==> src/rtl/bcd_pkg.sv <==
// Shared code constants, FSM state type and digit-code helpers for the
// sequential BCD-to-binary converter.
package bcd_pkg;

  localparam logic [3:0] BCD_BLANK = 4'hA;
  localparam logic [3:0] BCD_MINUS = 4'hB;

  typedef enum logic [1:0] {
    StIdle,
    StConv,
    StFin,
    StDone
  } bcd_state_e;

  // Blank is a legal numeric code that contributes a zero digit.
  function automatic logic is_numeric(input logic [3:0] code);
    return (code <= 4'd9) || (code == BCD_BLANK);
  endfunction

  function automatic logic [3:0] digit_val(input logic [3:0] code);
    return (code <= 4'd9) ? code : 4'd0;
  endfunction

endpackage

==> src/rtl/bcd_to_bin_seq_if.sv <==
// Input word and result handshakes of the BCD-to-binary converter.
// master = digit buffer / consumer side, slave = converter.
interface bcd_to_bin_seq_if #(
  parameter int unsigned BITS   = 11,
  parameter int unsigned DIGITS = 4
);
  logic                  in_valid;
  logic                  in_ready;
  logic [4*DIGITS-1:0]   bcd_in;
  logic                  out_valid;
  logic                  out_ready;
  logic [BITS-1:0]       binout;
  logic                  err;
  logic                  ovf;

  modport master (
    output in_valid, bcd_in, out_ready,
    input  in_ready, out_valid, binout, err, ovf
  );

  modport slave (
    input  in_valid, bcd_in, out_ready,
    output in_ready, out_valid, binout, err, ovf
  );
endinterface

==> src/rtl/bcd_digit_mac.sv <==
// One multiply-by-10-and-add step of the BCD accumulator, clamped to the
// sign-dependent magnitude limit.
module bcd_digit_mac #(
  parameter int unsigned BITS = 11
) (
  input  logic [BITS-1:0] acc_i,
  input  logic [3:0]      digit_i,
  input  logic            neg_i,
  output logic [BITS-1:0] acc_o,
  output logic            ovf_o
);

  localparam int unsigned W = BITS + 4;

  logic [W-1:0] acc_ext;
  logic [W-1:0] wide;
  logic [W-1:0] limit;

  always_comb begin
    acc_ext = W'(acc_i);
    wide    = (acc_ext << 3) + (acc_ext << 1) + W'(digit_i);
    // Negative words may reach one more than positive ones: -2^(BITS-1).
    limit   = neg_i ? (W'(1) << (BITS - 1)) : ((W'(1) << (BITS - 1)) - W'(1));
    ovf_o   = wide > limit;
    acc_o   = ovf_o ? limit[BITS-1:0] : wide[BITS-1:0];
  end

endmodule

==> src/rtl/bcd_to_bin_seq.sv <==
// Sequential BCD-to-signed-binary converter: latches a word of display codes,
// folds in one digit per clock, then applies the sign with saturation.
module bcd_to_bin_seq
  import bcd_pkg::*;
#(
  parameter int unsigned BITS      = 11,
  parameter int unsigned DIGITS    = 4,
  parameter int unsigned SIGN_SLOT = 1
) (
  input  logic            clk,
  input  logic            rst_n,
  bcd_to_bin_seq_if.slave bus
);

  localparam int NUM  = int'(DIGITS) - int'(SIGN_SLOT);
  localparam int IdxW = (NUM > 1) ? $clog2(NUM) : 1;

  if (NUM < 1) begin : g_num_check
    $error("bcd_to_bin_seq: at least one numeric slot is required");
  end

  bcd_state_e          state_q,  state_d;
  logic [4*DIGITS-1:0] shadow_q, shadow_d;
  logic [BITS-1:0]     acc_q,    acc_d;
  logic [IdxW-1:0]     idx_q,    idx_d;
  logic                neg_q,    neg_d;
  logic                err_q,    err_d;
  logic                ovf_q,    ovf_d;
  logic [BITS-1:0]     binout_q, binout_d;
  logic                erro_q,   erro_d;
  logic                ovfo_q,   ovfo_d;

  logic [3:0]      code;
  logic [3:0]      digit;
  logic [3:0]      sign_code;
  logic [BITS-1:0] mac_acc;
  logic            mac_ovf;

  assign code      = shadow_q[4*int'(idx_q) +: 4];
  assign digit     = digit_val(code);
  assign sign_code = (SIGN_SLOT != 0) ? bus.bcd_in[4*DIGITS-1 -: 4] : 4'h0;

  bcd_digit_mac #(
    .BITS (BITS)
  ) u_mac (
    .acc_i   (acc_q),
    .digit_i (digit),
    .neg_i   (neg_q),
    .acc_o   (mac_acc),
    .ovf_o   (mac_ovf)
  );

  always_comb begin
    state_d  = state_q;
    shadow_d = shadow_q;
    acc_d    = acc_q;
    idx_d    = idx_q;
    neg_d    = neg_q;
    err_d    = err_q;
    ovf_d    = ovf_q;
    binout_d = binout_q;
    erro_d   = erro_q;
    ovfo_d   = ovfo_q;
    case (state_q)
      StIdle: begin
        if (bus.in_valid) begin
          shadow_d = bus.bcd_in;
          acc_d    = '0;
          idx_d    = IdxW'(NUM - 1);
          // Sign is fixed at accept time so the clamp limit never changes mid-word.
          neg_d    = (sign_code == BCD_MINUS);
          err_d    = (sign_code > BCD_MINUS);
          ovf_d    = 1'b0;
          state_d  = StConv;
        end
      end
      StConv: begin
        acc_d = mac_acc;
        ovf_d = ovf_q | mac_ovf;
        err_d = err_q | ~is_numeric(code);
        idx_d = idx_q - 1'b1;
        if (idx_q == '0) state_d = StFin;
      end
      StFin: begin
        if (err_q) begin
          binout_d = '0;
          erro_d   = 1'b1;
          ovfo_d   = 1'b0;
        end else begin
          // acc == 2^(BITS-1) only when negative; its negation is the minimum value.
          binout_d = neg_q ? -acc_q : acc_q;
          erro_d   = 1'b0;
          ovfo_d   = ovf_q;
        end
        state_d = StDone;
      end
      StDone: begin
        if (bus.out_ready) state_d = StIdle;
      end
      default: state_d = StIdle;
    endcase
  end

  always_ff @(posedge clk or negedge rst_n) begin
    if (!rst_n) begin
      state_q  <= StIdle;
      shadow_q <= '0;
      acc_q    <= '0;
      idx_q    <= '0;
      neg_q    <= 1'b0;
      err_q    <= 1'b0;
      ovf_q    <= 1'b0;
      binout_q <= '0;
      erro_q   <= 1'b0;
      ovfo_q   <= 1'b0;
    end else begin
      state_q  <= state_d;
      shadow_q <= shadow_d;
      acc_q    <= acc_d;
      idx_q    <= idx_d;
      neg_q    <= neg_d;
      err_q    <= err_d;
      ovf_q    <= ovf_d;
      binout_q <= binout_d;
      erro_q   <= erro_d;
      ovfo_q   <= ovfo_d;
    end
  end

  assign bus.in_ready  = (state_q == StIdle);
  assign bus.out_valid = (state_q == StDone);
  assign bus.binout    = binout_q;
  assign bus.err       = erro_q;
  assign bus.ovf       = ovfo_q;

endmodule

==> src/flat_wrapper.sv <==
// flat-port wrapper written by rule: the top's interface ports become plain ports
module bcd_to_bin_seq_flat import bcd_pkg::*;
#(
  parameter int unsigned BITS      = 11,
  parameter int unsigned DIGITS    = 4,
  parameter int unsigned SIGN_SLOT = 1
)
  (clk, rst_n, bus_in_valid, bus_bcd_in, bus_out_ready, bus_in_ready, bus_out_valid, bus_binout, bus_err, bus_ovf);
  bcd_to_bin_seq_if #(.BITS(BITS), .DIGITS(DIGITS)) bus_i ();
  input  logic clk;
  input  logic rst_n;
  input wire logic [$bits(bus_i.in_valid)-1:0] bus_in_valid;
  input wire logic [$bits(bus_i.bcd_in)-1:0] bus_bcd_in;
  input wire logic [$bits(bus_i.out_ready)-1:0] bus_out_ready;
  output wire logic [$bits(bus_i.in_ready)-1:0] bus_in_ready;
  output wire logic [$bits(bus_i.out_valid)-1:0] bus_out_valid;
  output wire logic [$bits(bus_i.binout)-1:0] bus_binout;
  output wire logic [$bits(bus_i.err)-1:0] bus_err;
  output wire logic [$bits(bus_i.ovf)-1:0] bus_ovf;
  assign bus_i.in_valid = bus_in_valid;
  assign bus_i.bcd_in = bus_bcd_in;
  assign bus_i.out_ready = bus_out_ready;
  assign bus_in_ready = bus_i.in_ready;
  assign bus_out_valid = bus_i.out_valid;
  assign bus_binout = bus_i.binout;
  assign bus_err = bus_i.err;
  assign bus_ovf = bus_i.ovf;
  bcd_to_bin_seq #(.BITS(BITS), .DIGITS(DIGITS), .SIGN_SLOT(SIGN_SLOT)) u_core (.clk(clk), .rst_n(rst_n), .bus(bus_i));
endmodule
==> config.mk <==
export PLATFORM = asap7
export DESIGN_NAME = bcd_to_bin_seq_flat
export DESIGN_NICKNAME = d
export VERILOG_FILES = /design/src/rtl/bcd_pkg.sv /design/src/rtl/bcd_to_bin_seq_if.sv /design/src/rtl/bcd_digit_mac.sv /design/src/rtl/bcd_to_bin_seq.sv /design/src/flat_wrapper.sv
export SDC_FILE = /design/constraint.sdc
export NUM_CORES = 1
export LEC_CHECK = 0
export BUFFER_PORTS_ARGS = -buffer_cell BUFx2_ASAP7_75t_R
export CAP_MARGIN = 15
export CORE_ASPECT_RATIO = 0.9
export CORE_MARGIN = 2.5
export CORE_UTILIZATION = 50
export CORNER = WC
export CTS_BUF_LIST = BUFx4_ASAP7_75t_R
export DETAILED_ROUTE_END_ITERATION = 6
export PLACE_DENSITY = 0.76
export SYNTH_ARGS = -nofsm -noshare
export SYNTH_HDL_FRONTEND = slang
export SYNTH_HIERARCHICAL = 1
export SYNTH_MINIMUM_KEEP_SIZE = 0
export SYNTH_SLANG_ARGS = --single-unit
==> constraint.sdc <==
# times in ps, capacitances in fF
create_clock -name clk -period 1268 [get_ports clk]
set_clock_uncertainty 10 [all_clocks]
set_input_delay 253.6 -clock clk [delete_from_list [all_inputs] [get_ports clk]]
set_output_delay 253.6 -clock clk [all_outputs]
set_load 2 [all_outputs]
# Yosys cells after proc, flatten, opt, wreduce, memory -nomap -nowiden

Index checks and enable logic that the tools add are counted.

Register bits after elaboration: 47
Input bits: 20
Word-level logic and storage cells: 55

Bitwise logic cells: 3
Magnitude comparators: 3
Shifts and indexed selects: 1
Equality and inequality tests: 8
$add $sub $neg: 4
Muxes and demuxes: 19
Reduce and logical (&&, ||, !) cells: 7

Operators with widths:

| kind                                                  | count |
|---|---|
| two-way mux 11 bit                                    | 5 |
| case mux 11 bit (2 select lines)                      | 1 |
| variable part select 16 x 5 -> 4 bit                  | 1 |
| adder 14 x 12 -> 15 bit                               | 1 |
| adder 15 x 4 -> 15 bit                                | 1 |
| > comparator 15 x 11 -> 1 bit                         | 1 |
| negation 11 bit                                       | 1 |
| equality test 4 bit, second input constant            | 2 |
| two-way mux 2 bit                                     | 4 |
| case mux 2 bit (4 select lines)                       | 1 |
| equality test 2 bit, second input constant            | 2 |
| > comparator 4 bit, second input constant             | 1 |
| less-or-equal comparator 4 bit, second input constant | 1 |
| zero test 2 bit                                       | 2 |
| two-way mux 1 bit                                     | 4 |
| two-way mux 4 bit                                     | 1 |
| inequality test 2 bit, second input constant          | 2 |
| case mux 1 bit (2 select lines)                       | 2 |
| case mux 2 bit (2 select lines)                       | 1 |
| AND reduction 2 bit                                   | 2 |
| AND reduction 3 bit                                   | 1 |
| equality test 2 x 1 -> 1 bit, second input constant   | 1 |
| inequality test 2 x 1 -> 1 bit, second input constant | 1 |
| OR 1 bit                                              | 2 |
| other kinds (4)                                       | 4 |

# Logic depth before layout (Yosys ltp)

Gate-level depths: netlist of run 1.

Word-level depth: 7
Depth in mapped cells: 23
Depth with buffers taken out: 20

# Modules after synthesis

Netlist of run 1, hierarchy kept.

Modules (own cells, without submodules):

| module         | cells each | area each (sq um) | instances |
|---|---|---|---|
| bcd_to_bin_seq | 262        | 36.508            | 1 |
| bcd_digit_mac  | 168        | 18.283            | 1 |

# Least setup slack after synthesis of run 1

OpenSTA, ideal clock, no wires.

Kind: register -> register
From: reg u_core.idx_q[1]
To: reg u_core.acc_q[7]
Clock period less this slack: 1053.6 ps
Required time: 1224.7 ps
Cell stages (with the launch flop): 23
Buffers on the path: 4
Setup slack: 214.4 ps
Arrival time: 1010.3 ps
Path through: DFFASRHQNx1 -> BUFx6f -> BUFx4f -> OA211x2 -> OR2x2 -> AND3x1 -> INVx1 -> FAx1 -> AND2x2 -> FAx1 -> INVx1 -> OA211x2 -> AO22x1 -> AO221x1 -> OA21x2 -> OR4x1 -> OA21x2 -> AOI21x1 -> AO21x2 -> BUFx6f -> OA21x2 -> AO32x1 -> BUFx2

Word-level cells in the longest chain between the ends: 7

Ends and longest elaborated chain:

| element                                  | line                  | RTL |
|---|---|---|
| start: declaration                       | bcd_to_bin_seq.sv:25  | `logic [IdxW-1:0] idx_q, idx_d;` |
| start signal: assignment                 | bcd_to_bin_seq.sv:120 | `idx_q <= idx_d;` |
| variable part select 16 x 5 -> 4 bit (*) | bcd_to_bin_seq.sv:39  | `assign code = shadow_q[4*int'(idx_q) +: 4];` |
| less-or-equal comparator 4 bit           | bcd_pkg.sv:21         | `return (code <= 4'd9) ? code : 4'd0;` |
| two-way mux 4 bit (*)                    | bcd_pkg.sv:21         |  |
| named net u_core.digit[3]                | bcd_to_bin_seq.sv:34  | `logic [3:0] digit;` |
| adder 15 x 4 -> 15 bit (*)               | bcd_digit_mac.sv:21   | `wide = (acc_ext << 3) + (acc_ext << 1) + W'(digit_i);` |
| > comparator 15 x 11 -> 1 bit            | bcd_digit_mac.sv:24   | `ovf_o = wide > limit;` |
| two-way mux 11 bit (*)                   | bcd_digit_mac.sv:25   | `acc_o = ovf_o ? limit[BITS-1:0] : wide[BITS-1:0];` |
| named net u_core.mac_acc[7]              | bcd_to_bin_seq.sv:36  | `logic [BITS-1:0] mac_acc;` |
| case mux 11 bit (2 select lines) (*)     | bcd_to_bin_seq.sv:64  | `case (state_q)` |
| end signal: assignment                   | bcd_to_bin_seq.sv:108 | `acc_q <= '0;` |
| end signal: assignment                   | bcd_to_bin_seq.sv:119 | `acc_q <= acc_d;` |
| end: declaration                         | bcd_to_bin_seq.sv:24  | `logic [BITS-1:0] acc_q, acc_d;` |

The timed path passes the listed nets; every way through them passes the cells marked *.
A chain may end at the register's enable or synchronous reset.

# Worst setup path in the final report of run 1

From: reg u_core.idx_q[1]
To: reg u_core.acc_q[9]

The elaborated chain is that of the path after synthesis.

==> impl_metrics.py, run 1 <==
metrics = {
    "final_layout": {
        "diodes": 0,
        "fin_nets": 502,
        "final_area_um2": 58.4,
        "fill_cells": 563,
        "area_growth_pct": 6.63,
        "drive_gt1_share_pct": 27.3,
        "multi_input_area_um2": 30.1,
        "regArea_um2": 17.8,
    },
    "placed_design": {
        "io_buffers": 34,
        "dpl-instance-area_um2": 57.4,
        "dpl.hpwl_um": 775,
        "gp_congestion": 0.573,
    },
    "timing": {
        "max_freq_ghz": 0.869,
        "worst_pin_slew_ps": 260,
        "fin_tns_setup_ps": 0,
        "slew_headroom_pct": 18.8,
        "post-route-min-period_ps": 1150,
        "final-setup-viol-count": 0,
        "drv_slew": 0,
        "finalHoldViolations": 0,
        "post-route-period-util_pct": 90.7,
        "rsz0062_at_grt": "false",
        "hold_ws_ps": 74.6,
    },
    "setup_path": {
        "critPathRequiredTime_ps": 1315,
        "cp.arrival_ps": 1198,
        "r2r_slack_ps": 118,
        "critPathMaxFanout": 19,
        "cp-end-kind": "flip-flop",
        "start_kind": "flip-flop",
        "criticalPathCategory": "reg2reg",
    },
    "status": {
        "outcome": "finished clean",
    },
    "die": {
        "dieArea_um2": 239,
        "start_util_pct": 51.4,
        "rows": 36,
        "core_um2": 107,
        "num_io_pins": 35,
        "die_y_um": 14.9,
        "die_w_um": 16.0,
    },
    "synth": {
        "synth_area_um2": 54.8,
        "synth.avg_cell_area_um2": 0.127,
        "yosys-top-cells-area": "DFFASRHQNx1, AO21x1, INVx1, AO32x1, XNOR2x2",
        "syn_inst": 430,
        "ys.flop_type": "DFFASRHQNx1",
        "synth.yosys.seq_area_share_pct": 32.5,
        "synth-seq-cells": 47,
        "netlist_top_cells_count": "INVx1, DFFASRHQNx1, AO21x1, BUFx2, NOR2x1",
        "synth_top_area_share_pct": 32.5,
        "synth_warnings": 34,
        "synth_top_area_cell": "DFFASRHQNx1",
        "synth.distinct_cells": 43,
        "yosysMostFrequentCell": "INVx1",
        "async_flop_share_pct": 100,
    },
    "cts": {
        "cts_hold_buffers": 0,
        "root_buffer": "BUFx4",
        "clk_latency_ps": 85,
        "ctsResizeCount": 0,
        "cts_buffer_depth": 2,
        "cts_tree": "done",
        "cts_setup_buffers": 0,
        "cts_made_buffers": 5,
        "htreeDepth": 2,
        "clock_sinks": 47,
        "path_clk_slew_ps": 44,
    },
    "global_route": {
        "grt_usage_pct": 4.96,
        "overflow": 0,
        "grt_max_degree": 38,
        "grt_pass1_vias": 3436,
        "grt_pass1_wl_um": 1650,
    },
    "routing": {
        "vias": 3830,
        "drtIter0Drc": 137,
        "post_drt_wl_per_cell_um": 1.81,
        "drc": 0,
        "antenna_left": 0,
        "vias_per_cell": 6.95,
        "wirelength_um": 995,
        "first_pass_iters": 4,
    },
    "run": {
        "maxCapViolCount": 0,
    },
    "worst_hold_path": {
        "hold_path.class": "reg2reg",
    },
}
-- metrics by stage --
step / instances / util, % / setup WS [ps]
after global placement: 543 / 53.9 / 155
final: 551 / 54.8 / 118
after global routing: 551 / 54.8 / 77.4
after detailed placement: 543 / 53.9 / 132
after floorplan: 476 / - / 214
after CTS: 551 / 54.8 / 121
-- sequential cells by signal, summed over array words and instances (netlist names) --
register	count
u_core/bus.ovf	1
u_core/bus.err	1
u_core/err_q	1
u_core/bus.binout	11
u_core/acc_q	11
u_core/ovf_q	1
u_core/idx_q	2
u_core/shadow_q	16
u_core/neg_q	1
u_core/state_q	2
-- cell type report --
type / count / share of cell area [%]
multi-input cells: 279 / 51.5
clock inverters: 3 / 0.824
inverters: 61 / 4.59
flip-flops and latches: 47 / 30.5
well taps: 72 / 3.59
tie cells: 47 / 3.52
repair buffers: 37 / 4.62
clock buffers: 5 / 0.873
-- layout by cell type (no fill, tap or decap), types with 7 or more instances in the layout --
cell type / instances
OR3x1: 16
DFFASRHQNx1: 47
AND4x1: 8
NAND2x1: 23
AND3x1: 13
AO22x1: 7
INVx1: 60
OAI21x1: 11
OA211x2: 10
NOR2x1: 25
BUFx2: 37
TIEHIx1: 47
AOI21x1: 7
AO32x1: 21
AND2x2: 15
OA21x2: 21
XNOR2x2: 14
XOR2x2: 8
AO21x1: 45
-- critical path, stage by stage, from the launching register on --
cell and delay [ps]:
DFFASRHQNx1 185, NAND2x1 48, OA211x2 52, OR2x2 42, AND3x1 40, INVx1 17
FAx1 124, AND2x2 66, FAx1 56, INVx1 24, OA211x2 61, AO22x1 41
AO221x1 53, OA21x2 49, OR4x1 61, OA21x2 31, AOI21x1 24, AO21x2 58
OA21x2 42, AO32x1 36
-- final timing paths --
path	start	end	cells after the start
worst max-delay path	u_core/idx_q[1]	u_core/acc_q[9]	19
worst min-delay path	u_core/bus.ovf	u_core/bus.ovf	1
worst max register to register	u_core/idx_q[1]	u_core/acc_q[9]	19
worst min register to register	u_core/bus.ovf	u_core/bus.ovf	1
max in group asynchronous	rst_n	u_core/shadow_q[9]	2
min in group asynchronous	rst_n	u_core/bus.ovf	1
-- logic make-up (layout without fill, tap and decap cells) --
kind of cell,after synthesis,count (layout),synth area share [%]
AO/OA/AOI/OAI,133,133,26.3
XOR/XNOR,26,26,7.72
other,1,47,0.0798
adder cells (fa/ha/maj),6,6,1.97
flip-flops,47,47,32.5
AND/OR/NAND/NOR,114,114,18.9
buffers and inverters,103,106,12.5
-- layer usage --
metal,up-vias,global-route usage (%),routed length (um)
M7,-,0,0
M6,0,0,0
M3,208,9.45,477
M1,1494,-,-
M5,0,1.04,21
M2,2110,12.2,408
M4,18,1.43,87
Power of run 1 is left out: the tool's default activity adds up to more than one toggle a clock period on the data nets, which glitch-free logic cannot reach.
==> run 2: changes to the inputs <==
- CTS_CLUSTER_DIAMETER: not set -> 20
- RECOVER_POWER: not set -> 100
- clock period: 1268 -> 1350 ps (I/O delays scaled with it)
==> run 2 against run 1 <==
Net effect:
- the flow now finishes with violations (slew limit)
- wire length is 1.4% lower
- hold slack better by 0.87 ps
- flip-flop and latch count stayed put
- global-route usage is 0.073 points lower
- cell area hardly changed
- non-clock buffer count stayed put
- sequential share of layout area hardly changed
- register-to-register slack better by 75 ps
- utilization hardly changed
- maximum frequency is 0.58% lower
- die area stayed put
==> impl_metrics.py, run 2 (synthesized netlist as in run 1, its figures left out) <==
metrics = {
    "cts": {
        "clk_latency_ps": 84,
        "clock_sinks": 47,
        "htreeDepth": 2,
        "cts_made_buffers": 5,
        "cts_buffer_depth": 2,
        "cts_setup_buffers": 0,
        "cts_tree": "done",
        "cts_hold_buffers": 0,
        "ctsResizeCount": 0,
        "path_clk_slew_ps": 45,
        "root_buffer": "BUFx4",
    },
    "worst_hold_path": {
        "hold_path.class": "reg2reg",
        "min_delay_path_depth": 1,
        "min_from": "u_core/bus.ovf",
    },
    "setup_path": {
        "cp-end-kind": "flip-flop",
        "critPathMaxFanout": 19,
        "cp.arrival_ps": 1204,
        "criticalPathCategory": "reg2reg",
        "critPathLaunch": "u_core/idx_q[1]",
        "start_kind": "flip-flop",
        "r2r_cells": 19,
        "rr_startpoint": "u_core/idx_q[1]",
        "critPathRequiredTime_ps": 1397,
    },
    "final_layout": {
        "fin_util_pct": 54.8,
        "multi_input_area_um2": 30.1,
        "fill_cells": 566,
        "diodes": 0,
        "fin_nets": 502,
        "regArea_um2": 17.8,
        "largest_reg_flops": 16,
        "drive_gt1_share_pct": 27.1,
        "area_growth_pct": 6.60,
        "layout_common_cells": "INVx1, DFFASRHQNx1, TIEHIx1, AO21x1, BUFx2",
        "max_flop_register": "u_core/shadow_q",
        "layout_commonest_cell": "INVx1",
    },
    "routing": {
        "antenna_left": 0,
        "drc": 0,
        "wl_m3_um": 467,
        "first_pass_iters": 4,
        "vias_per_cell": 6.91,
        "wl_m4_um": 90,
        "wl_m2_um": 400,
        "drtIter0Drc": 103,
        "vias": 3808,
        "post_drt_wl_per_cell_um": 1.78,
        "topRoutingLayerUsed": "M5",
        "wirelength_um": 981,
    },
    "timing": {
        "worst_pin_slew_ps": 489,
        "rsz0062_at_grt": "false",
        "hold_ws_ps": 75.4,
        "drv_slew": 37,
        "post-route-min-period_ps": 1157,
        "max_freq_ghz": 0.864,
        "setup_ws_ps": 193,
        "fin_tns_setup_ps": 0,
        "final-setup-viol-count": 0,
        "slew_headroom_pct": -52.8,
        "finalHoldViolations": 0,
        "post-route-period-util_pct": 85.7,
    },
    "placed_design": {
        "dpl.hpwl_um": 770,
        "io_buffers": 34,
        "dp_slack_ps": 215,
        "gp_congestion": 0.575,
    },
    "die": {
        "rows": 36,
        "core_um2": 107,
        "num_io_pins": 35,
        "start_util_pct": 51.4,
        "die_w_um": 16.0,
        "die_y_um": 14.9,
        "dieArea_um2": 239,
    },
    "global_route": {
        "grt_pass1_wl_um": 1620,
        "grt_pass1_vias": 3397,
        "overflow": 0,
        "grt_max_degree": 38,
        "grt_usage_pct": 4.89,
    },
    "run": {
        "maxCapViolCount": 0,
    },
    "status": {
        "outcome": "finished with violations",
        "violations": "slew limit",
    },
}
-- run 2: cell count changes in the layout (fill, tap and decap cells not counted) --
cell | before | now
AND3x1 | 13 | 14
AND3x2 | 1 | 0
-- run 2: path summary, 6_finish.rpt --
path	to	slack (ps)
min in group asynchronous	u_core/bus.ovf	177
hold / removal	u_core/bus.ovf	75
setup reg to reg	u_core/acc_q[3]	193
hold reg to reg	u_core/bus.ovf	75
setup / recovery	u_core/acc_q[3]	193
max in group asynchronous	u_core/shadow_q[5]	984
-- run 2: metrics by stage --
stage,instances,instance area [um2]
after global placement,543,57.4
after CTS,551,58.4
after detailed placement,543,57.4
after floorplan,476,56.8
after global routing,551,58.4
final,551,58.4
-- run 2: layout make-up --
type	instances	area share [%]
Tap cell	72	3.59
Clock buffer	5	0.874
Inverter	61	4.59
Sequential cell	47	30.5
Tie cell	47	3.52
Clock inverter	3	0.824
Multi-Input combinational cell	279	51.5
Timing Repair Buffer	37	4.62
-- run 2: worst max-delay path, stage by stage, from the launching register on --
cell and delay [ps]:
DFFASRHQNx1 188, NAND2x1 54, OA211x2 53, OR2x2 42
AND3x1 40, INVx1 17, FAx1 120, AND2x2 65
FAx1 57, INVx1 24, OA211x2 61, AO22x1 41
AO221x1 53, OA21x2 49, OR4x1 61, OA21x2 31
AOI21x1 23, AO21x2 58, OA21x2 41, AO32x1 36
-- run 2: routing by layer --
metal  vias to the layer above  global-route usage [%]
M1                        1493                       -
M2                        2078                    11.8
M3                         217                    9.42
M4                          20                    1.50
M5                           0                   0.940
M6                           0                       0
M7                           -                       0
Power of run 2 is left out for the same reason.
